Note: the PDK is modified. The flow below ran on IHP SG13G2 with a modified .lib file, in which the cells' delays, pin capacitances and power were randomly rescaled. The results are therefore not those of the original IHP SG13G2. The other PDK files (.lef, .gds, wire RC) are unchanged.

[src/rtl/pwm_pkg.sv]
// pwm_pkg: shared mode/direction encodings and duty-slice helper for the multi-channel PWM.
package pwm_pkg;
    localparam logic PWM_EDGE   = 1'b0;
    localparam logic PWM_CENTER = 1'b1;
    localparam int   PWM_MAX_CHANNELS = 16;
    typedef enum logic {DIR_UP = 1'b0, DIR_DOWN = 1'b1} pwm_dir_e;
    // LSB of channel ch inside a packed duty vector with w-bit slices
    function automatic int duty_lsb(input int ch, input int w);
        return ch * w;
    endfunction
endpackage

[src/rtl/pwm_channel.sv]
// pwm_channel: one PWM comparator with its active duty register and registered, polarity-adjusted output.
//   clock, reset        : clock and async active-low reset
//   enable              : 0 forces the output to its idle (invert) level
//   count               : shared period counter value being compared this cycle
//   shadow_duty         : buffered duty, copied to the active duty on transfer
//   transfer            : shadow-to-active strobe; the compare in this cycle already uses the new duty
//   invert              : live output polarity
//   pwm_out             : registered PWM output
module pwm_channel
    import pwm_pkg::*;
#(
    parameter int CNT_WIDTH = 16
) (
    input  logic                 clock,
    input  logic                 reset,
    input  logic                 enable,
    input  logic [CNT_WIDTH-1:0] count,
    input  logic [CNT_WIDTH-1:0] shadow_duty,
    input  logic                 transfer,
    input  logic                 invert,
    output logic                 pwm_out
);
    logic [CNT_WIDTH-1:0] duty_q, duty_d;
    logic                 out_q, out_d;

    always_comb begin
        duty_d = transfer ? shadow_duty : duty_q;
        out_d  = enable ? ((count < duty_d) ^ invert) : invert;
    end

    always_ff @(posedge clock or negedge reset) begin
        if (!reset) begin
            duty_q <= '0;
            out_q  <= 1'b0;
        end else begin
            duty_q <= duty_d;
            out_q  <= out_d;
        end
    end

    assign pwm_out = out_q;
endmodule

[src/rtl/pwm_multi.sv]
// pwm_multi: multi-channel PWM with a shared edge/center-aligned counter and boundary-synchronised double buffering.
//   clock, reset        : clock and async active-low reset
//   enable              : 1 runs the counter; 0 holds count at 0 and idles outputs
//   center_mode         : counting mode, taken into the active mode on transfer
//   period_in, duty_in  : new period and packed per-channel duties, captured by load
//   load                : single-cycle strobe into the shadow registers
//   invert              : per-channel live polarity
//   pwm_out             : registered PWM outputs
//   period_start        : registered pulse for the cycle comparing count 0
//   load_pending        : shadow holds values not yet applied
module pwm_multi
    import pwm_pkg::*;
#(
    parameter int          CHANNELS       = 4,
    parameter int          CNT_WIDTH      = 16,
    parameter int unsigned DEFAULT_PERIOD = 999
) (
    input  logic                          clock,
    input  logic                          reset,
    input  logic                          enable,
    input  logic                          center_mode,
    input  logic [CNT_WIDTH-1:0]          period_in,
    input  logic [CHANNELS*CNT_WIDTH-1:0] duty_in,
    input  logic                          load,
    input  logic [CHANNELS-1:0]           invert,
    output logic [CHANNELS-1:0]           pwm_out,
    output logic                          period_start,
    output logic                          load_pending
);
    localparam logic [CNT_WIDTH-1:0] ONE = 1;
    localparam logic [CNT_WIDTH-1:0] DEF = CNT_WIDTH'(DEFAULT_PERIOD);

    logic [CNT_WIDTH-1:0]          count_q, count_d, period_q, period_d, sh_period_q, sh_period_d;
    logic [CHANNELS*CNT_WIDTH-1:0] sh_duty_q, sh_duty_d;
    pwm_dir_e                      dir_q, dir_d;
    logic                          mode_q, mode_d, pending_q, pending_d, start_q, start_d;
    logic                          transfer;

    always_comb begin
        // While disabled every cycle may transfer; while running only the count==0 cycle can
        transfer    = pending_q && (!enable || count_q == '0);
        period_d    = transfer ? sh_period_q : period_q;
        mode_d      = transfer ? center_mode : mode_q;
        sh_period_d = load ? period_in : sh_period_q;
        sh_duty_d   = load ? duty_in : sh_duty_q;
        // A load in the transfer cycle lands after the transfer and stays pending
        pending_d   = load || (pending_q && !transfer);
        start_d     = enable && count_q == '0;
        count_d     = '0;
        dir_d       = DIR_UP;
        if (enable && period_d != '0) begin
            if (mode_d == PWM_EDGE) begin
                count_d = (count_q >= period_d) ? '0 : count_q + ONE;
            end else if (dir_q == DIR_UP) begin
                count_d = (count_q >= period_d) ? period_d - ONE : count_q + ONE;
                dir_d   = (count_q >= period_d && period_d > ONE) ? DIR_DOWN : DIR_UP;
            end else begin
                count_d = count_q - ONE;
                dir_d   = (count_q <= ONE) ? DIR_UP : DIR_DOWN;
            end
        end
    end

    always_ff @(posedge clock or negedge reset) begin
        if (!reset) begin
            count_q     <= '0;
            dir_q       <= DIR_UP;
            mode_q      <= PWM_EDGE;
            period_q    <= DEF;
            sh_period_q <= DEF;
            sh_duty_q   <= '0;
            pending_q   <= 1'b0;
            start_q     <= 1'b0;
        end else begin
            count_q     <= count_d;
            dir_q       <= dir_d;
            mode_q      <= mode_d;
            period_q    <= period_d;
            sh_period_q <= sh_period_d;
            sh_duty_q   <= sh_duty_d;
            pending_q   <= pending_d;
            start_q     <= start_d;
        end
    end

    for (genvar i = 0; i < CHANNELS; i++) begin : g_ch
        pwm_channel #(.CNT_WIDTH(CNT_WIDTH)) u_ch (
            .clock      (clock),
            .reset      (reset),
            .enable     (enable),
            .count      (count_q),
            .shadow_duty(sh_duty_q[duty_lsb(i, CNT_WIDTH) +: CNT_WIDTH]),
            .transfer   (transfer),
            .invert     (invert[i]),
            .pwm_out    (pwm_out[i])
        );
    end

    assign period_start = start_q;
    assign load_pending = pending_q;
endmodule
[config.mk]
export PLATFORM = ihp-sg13g2
export DESIGN_NAME = pwm_multi
export DESIGN_NICKNAME = d
export VERILOG_FILES = /design/src/rtl/pwm_pkg.sv /design/src/rtl/pwm_channel.sv /design/src/rtl/pwm_multi.sv
export SDC_FILE = /design/constraint.sdc
export NUM_CORES = 1
export LEC_CHECK = 0
export ABC_AREA = 1
export BUFFER_PORTS_ARGS = -buffer_cell sg13g2_buf_2
export CAP_MARGIN = 20
export CORE_MARGIN = 20
export CORE_UTILIZATION = 60
export CTS_CLUSTER_DIAMETER = 200
export DETAILED_ROUTE_END_ITERATION = 8
export HOLD_SLACK_MARGIN = 0.1
export LIB_FILES = /design/modified/sg13g2_stdcell_typ_1p20V_25C.lib
export PLACE_DENSITY = 0.81
export RECOVER_POWER = 25
export SYNTH_ARGS = -nofsm -noshare
export SYNTH_HDL_FRONTEND = slang
export SYNTH_SLANG_ARGS = --single-unit
[constraint.sdc]
create_clock -name clock -period 4.1 [get_ports clock]
set_clock_uncertainty 0.2 [all_clocks]
set_input_delay 0.205 -clock clock [delete_from_list [all_inputs] [get_ports clock]]
set_output_delay 0.205 -clock clock [all_outputs]
set_load 0.01 [all_outputs]
[ihp-sg13g2_excerpts/config.mk]
# From ihp-sg13g2/config.mk (excerpt)
# The design's config.mk overrides what is set with ?=.
export DONT_USE_CELLS += \
sg13g2_lgcp_1 \
sg13g2_sighold \
sg13g2_slgcp_1 \
sg13g2_dfrbp_2
export IO_PLACER_V ?= Metal2
export IO_PLACER_H ?= Metal3
export MIN_ROUTING_LAYER    ?= Metal2
export MAX_ROUTING_LAYER    ?= Metal5
[ihp-sg13g2_excerpts/tech.lef]
# From ihp-sg13g2/lef/sg13g2_tech.lef (excerpt)
LAYER Metal1
  TYPE ROUTING ;
  DIRECTION HORIZONTAL ;
  PITCH 0.42 ;
  WIDTH 0.16 ;
END Metal1
LAYER Metal2
  TYPE ROUTING ;
  DIRECTION VERTICAL ;
  PITCH 0.48 ;
  WIDTH 0.20 ;
END Metal2
LAYER Metal3
  TYPE ROUTING ;
  DIRECTION HORIZONTAL ;
  PITCH 0.42 ;
  WIDTH 0.20 ;
END Metal3
LAYER Metal4
  TYPE ROUTING ;
  DIRECTION VERTICAL ;
  PITCH 0.48 ;
  WIDTH 0.20 ;
END Metal4
LAYER Metal5
  TYPE ROUTING ;
  DIRECTION HORIZONTAL ;
  PITCH 0.42 ;
  WIDTH 0.20 ;
END Metal5
# From ihp-sg13g2/lef/sg13g2_stdcell.lef (excerpt)
SITE CoreSite
  CLASS CORE ;
  SIZE 0.48 BY 3.78 ;
END CoreSite
[ihp-sg13g2_excerpts/setRC.tcl]
# From ihp-sg13g2/setRC.tcl (excerpt)
# Resistance in kohm and capacitance in pF, per um of wire. Final timing uses extracted values instead.
set_layer_rc -layer Metal2 -resistance 2.53519E-03 -capacitance 1.69121E-04
set_layer_rc -layer Metal3 -resistance 1.54329E-03 -capacitance 1.82832E-04
set_layer_rc -layer Metal4 -resistance 6.31424E-04 -capacitance 1.66454E-04
set_layer_rc -layer Metal5 -resistance 6.84051E-04 -capacitance 8.57431E-05
set_wire_rc -signal -resistance 2.07259E-03 -capacitance 1.73072E-04
set_wire_rc -clock -resistance 2.48603E-03 -capacitance 1.44812E-04
[ihp-sg13g2_excerpts/modified/cells.lib]
/* modified .lib: these are not the original PDK's values */
/* Excerpt of the modified library that the flow read. Cells: for some kinds of gate, the type with
   the most instances after synthesis. It also covers part of the worst setup path after layout.
   Delay tables are given for some arcs of that path, cut to the rows and columns near its slews and
   loads. Where several tables fit an arc's edges, the slowest sets its delay; tables that set no
   delay on this path are left out. Further tables are examples, with their first few index points
   only. Everything else is left out. */
/* /design/modified/sg13g2_stdcell_typ_1p20V_25C.lib (modified) */
library (sg13g2_stdcell_typ_1p20V_25C) {
  delay_model : table_lookup;
  capacitive_load_unit (1,pf);
  leakage_power_unit : "1pW";
  time_unit : "1ns";
  voltage_unit : "1V";
  nom_voltage : 1.2;
  power_lut_template (POWER_7x7ds1) {
    variable_1 : input_transition_time;
    variable_2 : total_output_net_capacitance;
  }
  lu_table_template (TIMING_DELAY_7x7ds1) {
    variable_1 : input_net_transition;
    variable_2 : total_output_net_capacitance;
  }
  power_lut_template (passive_POWER_7x1ds1) {
    variable_1 : input_transition_time;
  }
  cell (sg13g2_a21o_1) {
    area : 12.7008;
    cell_leakage_power : 120.305;
    pin (X) {
      direction : "output";
      function : "((A1*A2)+B1)";
      max_capacitance : 0.3;
      timing () {
        related_pin : "B1";
        timing_sense : positive_unate;
        timing_type : combinational;
        when : "(A1 * !A2)";
        cell_fall (TIMING_DELAY_7x7ds1) {
          index_1 ("0.174, 0.3294");
          index_2 ("0.001, 0.0234, 0.039");
          values ( \
            "0.245545, 0.357272, 0.418523", \
            "0.303724, 0.419378, 0.481108" \
          );
        }
      }
    }
    pin (A1) {
      direction : "input";
      capacitance : 0.0025817;
      rise_capacitance : 0.00257448;
      fall_capacitance : 0.00258893;
    }
    pin (A2) {
      direction : "input";
      capacitance : 0.00266697;
      rise_capacitance : 0.00270882;
      fall_capacitance : 0.00262512;
    }
    pin (B1) {
      direction : "input";
      capacitance : 0.00250005;
      rise_capacitance : 0.00256116;
      fall_capacitance : 0.00243894;
    }
  }
  cell (sg13g2_and2_1) {
    area : 9.072;
    cell_leakage_power : 181.645;
    pin (X) {
      direction : "output";
      function : "(A*B)";
      max_capacitance : 0.3;
      timing () {
        related_pin : "A";
        timing_sense : positive_unate;
        timing_type : combinational;
        cell_rise (TIMING_DELAY_7x7ds1) {
          index_1 ("0.0186, 0.0966, 0.174");
          index_2 ("0.001, 0.0234, 0.039");
          values ( \
            "0.0822089, 0.167502, 0.221693", \
            "0.122124, 0.208624, 0.262721", \
            "0.148318, 0.235842, 0.29022" \
          );
        }
      }
    }
    pin (A) {
      direction : "input";
      capacitance : 0.00175437;
      rise_capacitance : 0.00175562;
      fall_capacitance : 0.00175311;
    }
    pin (B) {
      direction : "input";
      capacitance : 0.00174992;
      rise_capacitance : 0.00178675;
      fall_capacitance : 0.00171309;
    }
  }
  cell (sg13g2_buf_1) {
    area : 7.2576;
    cell_leakage_power : 147.825;
    pin (X) {
      direction : "output";
      function : "A";
      max_capacitance : 0.3;
      timing () {
        related_pin : "A";
        timing_sense : positive_unate;
        timing_type : combinational;
        cell_fall (TIMING_DELAY_7x7ds1) {
          index_1 ("0.0186, 0.0966, 0.174");
          index_2 ("0.001, 0.0234, 0.039");
          values ( \
            "0.0690348, 0.141337, 0.187034", \
            "0.111981, 0.186198, 0.231981", \
            "0.138102, 0.214138, 0.260064" \
          );
        }
      }
    }
    pin (A) {
      direction : "input";
      capacitance : 0.00187861;
      rise_capacitance : 0.00190297;
      fall_capacitance : 0.00185426;
    }
  }
  cell (sg13g2_dfrbpq_1) {
    area : 48.9888;
    cell_leakage_power : 520.726;
    pin (Q) {
      direction : "output";
      function : "IQ";
      max_capacitance : 0.3;
      timing () {
        related_pin : "CLK";
        timing_sense : non_unate;
        timing_type : rising_edge;
        cell_fall (TIMING_DELAY_7x7ds1) {
          index_1 ("0.0186, 0.0966");
          index_2 ("0.001, 0.0234");
          values ( \
            "0.290056, 0.393142", \
            "0.360761, 0.464084" \
          );
        }
      }
    }
    pin (CLK) {
      direction : "input";
      capacitance : 0.00224344;
      rise_capacitance : 0.00240517;
      fall_capacitance : 0.00205475;
      internal_power () {
        rise_power (passive_POWER_7x1ds1) {
          index_1 ("0.0186, 0.0966, 0.174");
          values ( \
            "0.0109363, 0.0105539, 0.01058" \
          );
        }
      }
    }
    pin (D) {
      direction : "input";
      capacitance : 0.00114989;
      rise_capacitance : 0.00114172;
      fall_capacitance : 0.00115807;
    }
    pin (RESET_B) {
      direction : "input";
      capacitance : 0.00412019;
      rise_capacitance : 0.00412824;
      fall_capacitance : 0.00411349;
    }
    ff (IQ,IQN) {
      clear : "RESET_B'";
      clocked_on : "CLK";
      next_state : "D";
    }
  }
  cell (sg13g2_inv_1) {
    area : 5.4432;
    cell_leakage_power : 57.3329;
    pin (Y) {
      direction : "output";
      function : "!(A)";
      max_capacitance : 0.3;
      timing () {
        related_pin : "A";
        timing_sense : negative_unate;
        timing_type : combinational;
        cell_fall (TIMING_DELAY_7x7ds1) {
          index_1 ("0.0186, 0.0966");
          index_2 ("0.001, 0.0234");
          values ( \
            "0.0246559, 0.0894638", \
            "0.0492084, 0.146134" \
          );
        }
      }
    }
    pin (A) {
      direction : "input";
      capacitance : 0.00209324;
      rise_capacitance : 0.00213102;
      fall_capacitance : 0.00205547;
    }
  }
  cell (sg13g2_mux2_1) {
    area : 18.144;
    cell_leakage_power : 354.728;
    pin (X) {
      direction : "output";
      function : "(!S*A0)+(S*A1)";
      max_capacitance : 0.3;
      timing () {
        related_pin : "A0";
        timing_sense : positive_unate;
        timing_type : combinational;
        cell_rise (TIMING_DELAY_7x7ds1) {
          index_1 ("0.0186, 0.0966");
          index_2 ("0.001, 0.0234, 0.039");
          values ( \
            "0.104202, 0.197346, 0.255893", \
            "0.151042, 0.244625, 0.3033" \
          );
        }
      }
    }
    pin (A0) {
      direction : "input";
      capacitance : 0.00216883;
      rise_capacitance : 0.00220195;
      fall_capacitance : 0.0021357;
    }
    pin (A1) {
      direction : "input";
      capacitance : 0.00225;
      rise_capacitance : 0.00228298;
      fall_capacitance : 0.00221701;
    }
    pin (S) {
      direction : "input";
      capacitance : 0.00393924;
      rise_capacitance : 0.00397534;
      fall_capacitance : 0.00390314;
    }
  }
  cell (sg13g2_nand2_1) {
    area : 7.2576;
    cell_leakage_power : 77.1833;
    pin (Y) {
      direction : "output";
      function : "!(A*B)";
      max_capacitance : 0.3;
      internal_power () {
        related_pin : "B";
        rise_power (POWER_7x7ds1) {
          index_1 ("0.0186, 0.0966");
          index_2 ("0.001, 0.0234");
          values ( \
            "0.00141943, 0.00152679", \
            "0.00130842, 0.00142773" \
          );
        }
      }
    }
    pin (A) {
      direction : "input";
      capacitance : 0.00213559;
      rise_capacitance : 0.00216645;
      fall_capacitance : 0.00210472;
    }
    pin (B) {
      direction : "input";
      capacitance : 0.00220381;
      rise_capacitance : 0.00229106;
      fall_capacitance : 0.00211655;
    }
  }
  cell (sg13g2_nand3_1) {
    area : 9.072;
    pin (Y) {
      direction : "output";
      function : "!(A*B*C)";
      max_capacitance : 0.3;
      timing () {
        related_pin : "C";
        timing_sense : negative_unate;
        timing_type : combinational;
        cell_fall (TIMING_DELAY_7x7ds1) {
          index_1 ("0.0186, 0.0966, 0.174");
          index_2 ("0.001, 0.0234, 0.039");
          values ( \
            "0.0691528, 0.232941, 0.345386", \
            "0.1003, 0.270753, 0.383801", \
            "0.120866, 0.302721, 0.417259" \
          );
        }
      }
    }
    pin (A) {
      direction : "input";
      capacitance : 0.00213103;
      rise_capacitance : 0.00215765;
      fall_capacitance : 0.00210441;
    }
    pin (B) {
      direction : "input";
      capacitance : 0.00222702;
      rise_capacitance : 0.00230503;
      fall_capacitance : 0.00214901;
    }
    pin (C) {
      direction : "input";
      capacitance : 0.00220459;
      rise_capacitance : 0.00229419;
      fall_capacitance : 0.00211499;
    }
  }
  cell (sg13g2_nor2_1) {
    area : 7.2576;
    cell_leakage_power : 60.5342;
    pin (Y) {
      direction : "output";
      function : "!(A+B)";
      max_capacitance : 0.3;
    }
    pin (A) {
      direction : "input";
      capacitance : 0.00285824;
      rise_capacitance : 0.00283145;
      fall_capacitance : 0.00288503;
    }
    pin (B) {
      direction : "input";
      capacitance : 0.00274392;
      rise_capacitance : 0.0028132;
      fall_capacitance : 0.00267462;
    }
  }
  cell (sg13g2_nor2_2) {
    area : 10.8864;
    pin (Y) {
      direction : "output";
      function : "!(A+B)";
      max_capacitance : 0.3;
      timing () {
        related_pin : "A";
        timing_sense : negative_unate;
        timing_type : combinational;
        cell_rise (TIMING_DELAY_7x7ds1) {
          index_1 ("0.0966, 0.174");
          index_2 ("0.001, 0.0234");
          values ( \
            "0.0966013, 0.210823", \
            "0.114869, 0.247524" \
          );
        }
      }
    }
    pin (A) {
      direction : "input";
      capacitance : 0.00545512;
      rise_capacitance : 0.00541214;
      fall_capacitance : 0.0054981;
    }
    pin (B) {
      direction : "input";
      capacitance : 0.00526806;
      rise_capacitance : 0.00540605;
      fall_capacitance : 0.00513006;
    }
  }
  cell (sg13g2_o21ai_1) {
    area : 9.072;
    cell_leakage_power : 121.574;
    pin (Y) {
      direction : "output";
      function : "!((A1+A2)*B1)";
      max_capacitance : 0.3;
      timing () {
        related_pin : "A1";
        timing_sense : negative_unate;
        timing_type : combinational;
        cell_rise (TIMING_DELAY_7x7ds1) {
          index_1 ("0.0966, 0.174");
          index_2 ("0.001, 0.0234, 0.039");
          values ( \
            "0.114418, 0.307238, 0.436406", \
            "0.136661, 0.340518, 0.470159" \
          );
        }
      }
      internal_power () {
        related_pin : "B1";
        rise_power (POWER_7x7ds1) {
          index_1 ("0.0186, 0.0966, 0.174");
          index_2 ("0.001, 0.0234, 0.039");
          values ( \
            "0.0012083, 0.00157471, 0.00156927", \
            "0.00109887, 0.00140631, 0.00143412", \
            "0.00120466, 0.00130311, 0.00140039" \
          );
        }
      }
    }
    pin (A1) {
      direction : "input";
      capacitance : 0.00300068;
      rise_capacitance : 0.00308312;
      fall_capacitance : 0.00291824;
    }
    pin (A2) {
      direction : "input";
      capacitance : 0.00297313;
      rise_capacitance : 0.00313951;
      fall_capacitance : 0.00280676;
    }
    pin (B1) {
      direction : "input";
      capacitance : 0.00285657;
      rise_capacitance : 0.00293666;
      fall_capacitance : 0.00277648;
    }
  }
  cell (sg13g2_xnor2_1) {
    area : 14.5152;
    cell_leakage_power : 208.401;
    pin (Y) {
      direction : "output";
      function : "!(A^B)";
      max_capacitance : 0.3;
      timing () {
        related_pin : "A";
        timing_sense : non_unate;
        timing_type : combinational;
        cell_rise (TIMING_DELAY_7x7ds1) {
          index_1 ("0.0186, 0.0966, 0.174");
          index_2 ("0.001, 0.0234, 0.039");
          values ( \
            "0.0718029, 0.246068, 0.364778", \
            "0.108158, 0.28853, 0.40772", \
            "0.130742, 0.325204, 0.445425" \
          );
        }
      }
    }
    pin (A) {
      direction : "input";
      capacitance : 0.0053407;
      rise_capacitance : 0.00537223;
      fall_capacitance : 0.00530917;
    }
    pin (B) {
      direction : "input";
      capacitance : 0.00483389;
      rise_capacitance : 0.00485413;
      fall_capacitance : 0.00481366;
    }
  }
}
(results with the modified .lib)
Word level (Yosys, flattened, before mapping). Index checks and enable logic that the tools add are counted.

Bits in registers: 184. Input port bits: 89. Logic and storage cells: 61.

Add/sub/neg operators: 3. $lt $le $gt $ge: 7. Muxes and demuxes: 20. Bitwise gates (word level): 4. Reduce and logical (&&, ||, !) cells: 11.

Operator list (count): $mux W16 (10); $lt A16 B16 Y1 (4); $sub A16 B1 Y16 const B (2); $add A16 B1 Y16 const B (1); $ge A16 B16 Y1 (1); $gt A16 B1 Y1 const B (1); $le A16 B1 Y1 const B (1); $logic_not A16 Y1 (1); $reduce_bool A16 Y1 (1); $mux W1 (10); $logic_and A1 B1 Y1 (5); $xor A1 B1 Y1 (4); $logic_not A1 Y1 (2); $logic_or A1 B1 Y1 (2).

Longest topological paths before layout.
Depth in word-level cells: 10. Gate-level depth with buffers: 31.

By module. From an unflattened synthesis, not the netlist that was laid out.

Cell total of the unflattened synthesis: 1198. Area, all modules: 18545.0 um^2.

By module, submodules not included: pwm_multi (times used 1, cells each 678, area an instance 10939.0 um^2, sequential area each 5682.7 um^2); pwm_channel (times used 4, cells each 130, area an instance 1901.5 um^2, sequential area each 832.8 um^2).

Worst setup path after synthesis. OpenSTA, ideal clock, no wires.

Path kind: reg-to-reg. Start point: register count_q[4]. End point: register dir_q. Arrival time: 2618 ps. Setup slack: 1065 ps. Stages on the path, launching flop included: 24. Path buffers: 6. Cells stage by stage: dfrbpq_1 buf_16 nor2_2 nand3_1 nor2_2 nand3_1 nand2_2 nand2_2 buf_8 buf_16 buf_16 buf_16 o21ai_1 inv_4 o21ai_1 nand2_1 o21ai_1 inv_2 nand2_2 buf_8 nand2_2 o21ai_1 nand2b_2 inv_2.

Word-level cells in the longest chain between the ends: 10. Elaborated cells on any way between the ends: 16.

RTL lines: from (decl) (RTL line pwm_multi.sv:33) `logic [CNT_WIDTH-1:0] count_q, count_d, period_q, period_d, sh_period_q, sh_period_d;`; from (signal assigned) (RTL line pwm_multi.sv:75) `count_q <= count_d;`; $logic_not A16 Y1 * (RTL line pwm_multi.sv:41) `transfer = pending_q && (!enable || count_q == '0);`; $logic_or A1 B1 Y1 * (RTL line pwm_multi.sv:41); $logic_and A1 B1 Y1 * (RTL line pwm_multi.sv:41); $mux W16 * (RTL line pwm_multi.sv:42) `period_d = transfer ? sh_period_q : period_q;`; named net period_d[12] (RTL line pwm_multi.sv:33); $ge A16 B16 Y1 / $gt A16 B1 Y1 (equally long branches) (RTL line pwm_multi.sv:56) `dir_d = (count_q >= period_d && period_d > ONE) ? DIR_DOWN : DIR_UP;`; $logic_and A1 B1 Y1 (RTL line pwm_multi.sv:56); $mux W1 (RTL line pwm_multi.sv:56); $mux W1 (RTL line pwm_multi.sv:54) `end else if (dir_q == DIR_UP) begin`; $mux W1 (RTL line pwm_multi.sv:52) `if (mode_d == PWM_EDGE) begin`; $mux W1 * (RTL line pwm_multi.sv:51) `if (enable && period_d != '0) begin`; named net dir_d (RTL line pwm_multi.sv:35) `pwm_dir_e dir_q, dir_d;`; to (signal assigned) (RTL line pwm_multi.sv:76) `dir_q <= dir_d;`; to (decl) (RTL line pwm_multi.sv:35).

Mark *: on every way through the listed nets, which the timed path passes. The rest lies on a longest branch. A chain may end at the register's enable or synchronous reset.

Worst setup path in the final report.
Start point: register count_q[6]. End point: register g_ch[3].u_ch.out_q.

Word-level cells in the longest chain between the ends: 7.

RTL lines: $logic_not A16 Y1 (RTL line pwm_multi.sv:41); $logic_or A1 B1 Y1 (RTL line pwm_multi.sv:41); $logic_and A1 B1 Y1 (RTL line pwm_multi.sv:41); $mux W16 (RTL line pwm_channel.sv:27) `duty_d = transfer ? shadow_duty : duty_q;`; named net g_ch[3].u_ch.duty_d[15] (RTL line pwm_channel.sv:23) `logic [CNT_WIDTH-1:0] duty_q, duty_d;`; $lt A16 B16 Y1 (RTL line pwm_channel.sv:28) `out_d = enable ? ((count < duty_d) ^ invert) : invert;`; $xor A1 B1 Y1 (RTL line pwm_channel.sv:28); $mux W1 (RTL line pwm_channel.sv:28); named net g_ch[3].u_ch.out_d (RTL line pwm_channel.sv:24) `logic out_q, out_d;`; to (signal assigned) (RTL line pwm_channel.sv:37) `out_q <= out_d;`; to (decl) (RTL line pwm_channel.sv:24).

The timed path passes the listed nets, and every way through them passes these cells.

The excerpt's cells in the synthesized netlist.
Instances and area: nand2_1 (count 391, area 2837.7 um^2); inv_1 (count 197, area 1072.3 um^2); o21ai_1 (count 195, area 1769.0 um^2); dfrbpq_1 (count 184, area 9013.9 um^2); nand3_1 (count 70, area 635.0 um^2); buf_1 (count 31, area 225.0 um^2); xnor2_1 (count 14, area 203.2 um^2); nor2_1 (count 11, area 79.8 um^2); mux2_1 (count 9, area 163.3 um^2); nor2_2 (count 8, area 87.1 um^2); a21o_1 (count 6, area 76.2 um^2); and2_1 (count 5, area 45.4 um^2); types not in the excerpt (18) (count 209, area 2473.0 um^2); all cells (count 1330, area 18681.1 um^2).

Cell delays on the worst setup path of the routed design. With extracted wires. A load is pins plus wire; the timer also models wire resistance, so a delay can differ from the table's value at that load.

Path kind: reg-to-reg. Clock arrival at the launching flip-flop: 0.4734 ns.

Arcs: dfrbpq_1 (arc CLK -> Q, edges rise -> fall, wire delay to the input 0.0000 ns, input transition 0.0361 ns, load 0.0209 pF, arc delay 0.3973 ns, output arrival 0.8706 ns); nor2_1 (arc A -> Y, edges fall -> rise, wire delay to the input 0.0001 ns, input transition 0.1346 ns, load 0.0042 pF, arc delay 0.1427 ns, output arrival 1.0134 ns); nand3_1 (arc C -> Y, edges rise -> fall, wire delay to the input 0.0000 ns, input transition 0.1017 ns, load 0.0144 pF, arc delay 0.2041 ns, output arrival 1.2176 ns); nor2_2 (arc A -> Y, edges fall -> rise, wire delay to the input 0.0001 ns, input transition 0.1709 ns, load 0.0174 pF, arc delay 0.2105 ns, output arrival 1.4283 ns); nand3_1 (arc A -> Y, edges rise -> fall, wire delay to the input 0.0002 ns, input transition 0.1561 ns, load 0.0080 pF, arc delay 0.1601 ns, output arrival 1.5886 ns); nand2_2 (arc A -> Y, edges fall -> rise, wire delay to the input 0.0001 ns, input transition 0.1438 ns, load 0.0286 pF, arc delay 0.1303 ns, output arrival 1.7190 ns); nand2_2 (arc A -> Y, edges rise -> fall, wire delay to the input 0.0006 ns, input transition 0.1085 ns, load 0.0276 pF, arc delay 0.1488 ns, output arrival 1.8684 ns); buf_2 (arc A -> X, edges fall -> fall, wire delay to the input 0.0002 ns, input transition 0.1526 ns, load 0.0313 pF, arc delay 0.2052 ns, output arrival 2.0739 ns); buf_2 (arc A -> X, edges fall -> fall, wire delay to the input 0.0009 ns, input transition 0.0822 ns, load 0.0368 pF, arc delay 0.1818 ns, output arrival 2.2566 ns); buf_1 (arc A -> X, edges fall -> fall, wire delay to the input 0.0016 ns, input transition 0.0910 ns, load 0.0218 pF, arc delay 0.1773 ns, output arrival 2.4354 ns); buf_1 (arc A -> X, edges fall -> fall, wire delay to the input 0.0003 ns, input transition 0.0997 ns, load 0.0365 pF, arc delay 0.2253 ns, output arrival 2.6610 ns); o21ai_1 (arc A1 -> Y, edges fall -> rise, wire delay to the input 0.0007 ns, input transition 0.1551 ns, load 0.0193 pF, arc delay 0.2950 ns, output arrival 2.9567 ns); nand2b_1 (arc A_N -> Y, edges rise -> rise, wire delay to the input 0.0005 ns, input transition 0.2678 ns, load 0.0100 pF, arc delay 0.1833 ns, output arrival 3.1405 ns); nand4_1 (arc A -> Y, edges rise -> fall, wire delay to the input 0.0001 ns, input transition 0.0968 ns, load 0.0098 pF, arc delay 0.1892 ns, output arrival 3.3298 ns); a21o_1 (arc B1 -> X, edges fall -> fall, wire delay to the input 0.0001 ns, input transition 0.1751 ns, load 0.0046 pF, arc delay 0.2639 ns, output arrival 3.5937 ns); nand4_1 (arc A -> Y, edges fall -> rise, wire delay to the input 0.0000 ns, input transition 0.0581 ns, load 0.0052 pF, arc delay 0.0648 ns, output arrival 3.6586 ns); inv_1 (arc A -> Y, edges rise -> fall, wire delay to the input 0.0001 ns, input transition 0.0711 ns, load 0.0053 pF, arc delay 0.0578 ns, output arrival 3.7164 ns); nand2_1 (arc B -> Y, edges fall -> rise, wire delay to the input 0.0000 ns, input transition 0.0390 ns, load 0.0026 pF, arc delay 0.0463 ns, output arrival 3.7627 ns); nand2_1 (arc A -> Y, edges rise -> fall, wire delay to the input 0.0000 ns, input transition 0.0461 ns, load 0.0025 pF, arc delay 0.0541 ns, output arrival 3.8168 ns); nand2_1 (arc A -> Y, edges fall -> rise, wire delay to the input 0.0000 ns, input transition 0.0380 ns, load 0.0015 pF, arc delay 0.0358 ns, output arrival 3.8526 ns).

Arrival time: 3.8526 ns. Required time: 4.1482 ns. Setup slack: 0.2956 ns.

(results with the modified .lib)
==> flow_summary.yaml <==
status:
  outcome: "complete, but fails checks"
  violations: "fanout limit"
pwr:
  switching_share_pct: 19.51
  p_leak_nw: 731.1
  power_frac_comb_pct: 11.6
  power_frac_seq_pct: 59.0
  intPower_mw: 3.660
  power.total_mw: 4.548
  power_switching_mw: 0.8874
  power.density_nw_per_um2: 200.0
  power_frac_clock_pct: 29.4
  vdd_drop_max_uv: 12020
route:
  drt-pass1-iter-count: 5
  postRouteAntennaNets: 0
  wl_per_cell_um: 24.58
  wl_metal2_um: 20930
  vias: 9813
  avgViaCountPerCell: 5.995
  wl_metal3_um: 16030
  drt_wl_total_um: 40240
  first_iter_violations: 592
  drc_errors: 0
  route.metal4.wl_um: 3148
worst_setup_path:
  regToRegEndpoint: "g_ch[3].u_ch.pwm_out$_DFF_PN0_"
  path_delay_family: "simple AND/OR/NAND/NOR gates"
  r2r-start: "count_q[6]$_DFF_PN0_"
  cp_slowest_stage_delay_ns: 0.40
  critical_path_arrival_ns: 3.85
  crit_buf_inv: 5
  rrSetupSlack_ns: 0.30
  cpMostUsedCell: "nand2_1"
  critPathLaunchType: "flip-flop"
  worst_ep_required_time_ns: 4.15
  crit_type: "reg -> reg"
  critPathMaxFanout: 8
  crit_cells: 19
  end_kind: "flip-flop"
  cp_slowest_cell: "dfrbpq_1"
  crit_chain: "nor2_1 -> nand3_1 -> nor2_2 -> nand3_1 -> nand2_2 -> nand2_2 -> buf_2 -> buf_2 -> buf_1 -> buf_1 -> o21ai_1 -> nand2b_1 -> nand4_1 -> a21o_1 -> nand4_1 -> inv_1 -> nand2_1 -> nand2_1 -> nand2_1"
  reg2regPathDepth: 19
die:
  tap_cells: 0
  io_pins: 95
  fp.dieW_um: 216.5
  coreArea_um2: 29960
  fp-row-count: 45
  die_area_um2: 46850
  fp.dieH_um: 216.5
  start_util_pct: 62.34
placed_design:
  dp_slack_ns: 0.2878
  dp_hpwl_um: 27710
  port_buffers: 94
  place.gp.congestion: 0.5195
logic_synthesis:
  seq_area_frac_synth_pct: 48.25
  synth_comb_area_leader: "simple AND/OR/NAND/NOR gates"
  synth.top_cell.area_share_pct: 48.25
  netlist.top_cell.by_area: "dfrbpq_1"
  synthSimpleGateAreaFrac_pct: 27.13
  synth_seq_cells: 184
  yosys_most_used_dff: "dfrbpq_1"
  yosysWarnings: 1
  ys_types: 30
  synthMostInstantiatedCell: "nand2_1"
  syn_nets: 1419
  synthTopCellsByCount: "nand2_1 (391), inv_1 (197), o21ai_1 (195)"
  synthTopCellsByArea: "dfrbpq_1 (48%), nand2_1 (15%), o21ai_1 (9.5%)"
  syn_inst: 1330
  synthMuxAreaShare_pct: 0.8741
  syn_area_um2: 18680
  synth_compound_area_share_pct: 10.27
  synth.avg_cell_area_um2: 14.05
  yosys.area_share.xor_xnor_pct: 1.243
cells_and_area:
  fillers: 1211
  antenna-diode-count: 0
  area_growth_pct: 21.71
  layout-drive-gt1-share_pct: 14.84
  final_core_util_pct: 75.88
  final_nets: 1720
min_path:
  hold_end: "sh_period_q[2]$_DFFE_PN1P_"
  worstHoldStart: "period_in[2]"
  hold_path_class: "in -> reg"
  hold-path-cell-count: 3
grt:
  antenna_found_initial: 0
  grt_pass1_vias: 9533
  grt.overflow.total: 0
  grt_max_degree: 17
  grt_pass1_wl_um: 63060
  track_usage_pct: 11.31
sta:
  post-route-min-period_ns: 3.804
  maxSlewViolCount: 0
  fmaxAchievable_mhz: 262.9
  maxSlewHeadroom_pct: 82.03
  final.period_utilization_pct: 92.79
  drv_fanout: 1
  hold_viol: 0
  grt_setup_unrepaired: "yes"
  worst_pin_slew_ns: 0.4506
  setup_viol: 0
  worst_slack_ns: 0.2956
job:
  drv_cap: 0
clock_network:
  cts.clk_slew.worst_paths_ns: 0.04
  clock_path_buffers: 3
  htreeDepth: 5
  cts_root_buf: "buf_8"
  numCtsBuffers: 49
  clock_latency_ns: 0.48
  cts_tree: "built"
  numClockSinks: 184
## layout make-up
| type | count | area (um^2) | share of cell area [%] |
|---|---|---|---|
| clock buffer | 57 | 1577 | 6.935 |
| inverter | 224 | 1301 | 5.722 |
| multi-input combinational | 849 | 7381 | 32.46 |
| sequential | 184 | 9019 | 39.67 |
| timing repair buffer | 323 | 3458 | 15.21 |
## power by group through the flow
stage	combinational (mW)	clock, mW	sequential, mW
floorplan	0.317	0	2.69
global placement	0.435	0	2.70
detailed placement	0.450	0	2.70
CTS	0.505	1.32	2.68
global route	0.594	1.42	2.69
finish	0.527	1.34	2.68
## worst max path at each step
stage          slack, ns                 start                             end
2_1_floorplan       1.06  count_q[4]$_DFF_PN0_                 dir_q$_DFF_PN0_
3_3_place_gp        0.38  count_q[2]$_DFF_PN0_            count_q[3]$_DFF_PN0_
3_5_place_dp        0.29  count_q[7]$_DFF_PN0_  g_ch[3].u_ch.pwm_out$_DFF_PN0_
4_1_cts             0.20  count_q[2]$_DFF_PN0_            count_q[4]$_DFF_PN0_
5_1_grt            -0.02  count_q[6]$_DFF_PN0_  g_ch[2].u_ch.pwm_out$_DFF_PN0_
6_report            0.30  count_q[6]$_DFF_PN0_  g_ch[3].u_ch.pwm_out$_DFF_PN0_
## metrics by stage
stage                     hold WS, ns  std cells  setup TNS [ns]  area (um^2)
after floorplan                0.1313       1330               0        18680
after global placement         0.2172       1466               0        19390
after detailed placement       0.2209       1466               0        19390
after CTS                      0.1969       1627               0        22660
after global routing           0.1991       1637        -0.04612        22740
final                          0.2124       1637               0        22740
## cells by family (layout without fill, tap and decap cells)
group	count (synthesis)	in the layout
buffers and inverters	297	604
flip-flops	184	184
multiplexers	9	9
AO/OA/AOI/OAI	206	206
XOR/XNOR	16	16
AND/OR/NAND/NOR	618	618
## metal layers
layer   part of all wire (%)  global-route usage [%]
Metal5                  0.31                 0.07328
Metal4                   7.8                  0.6257
Metal3                    40                   16.14
Metal2                    52                   30.07
## cells in the final DEF, fill, tap and decap left out, drive strengths merged, types with 11 or more instances in the layout
cell type / n
dfrbpq: 184
buf: 276
inv: 224
nand2: 441
nor2: 19
nand2b: 50
o21ai: 195
dlygate4sd3: 104
nand3: 70
nand4: 13
nand3b: 11
xnor2: 14
## tightest hold or removal path, cell delays in order
cell and delay [ns]:
dlygate4sd3_1 0.45, buf_2 0.10, o21ai_1 0.06
## flip-flops by register name, summed over array words and instances, names as in the netlist
signal             flops
g_ch.u_ch.duty_q      64
sh_duty_q             64
count_q               16
period_q              16
sh_period_q           16
g_ch.u_ch.pwm_out      4
dir_q                  1
load_pending           1
mode_q                 1
period_start           1
## repair_timing
item,CTS,global route
endpoints found under the setup margin,0,21
hold buffers,104,0
resized for setup,0,8
hold endpoints to repair,93,0
setup buffers,0,10
No activity file was read; power rests on OpenSTA's default activity.
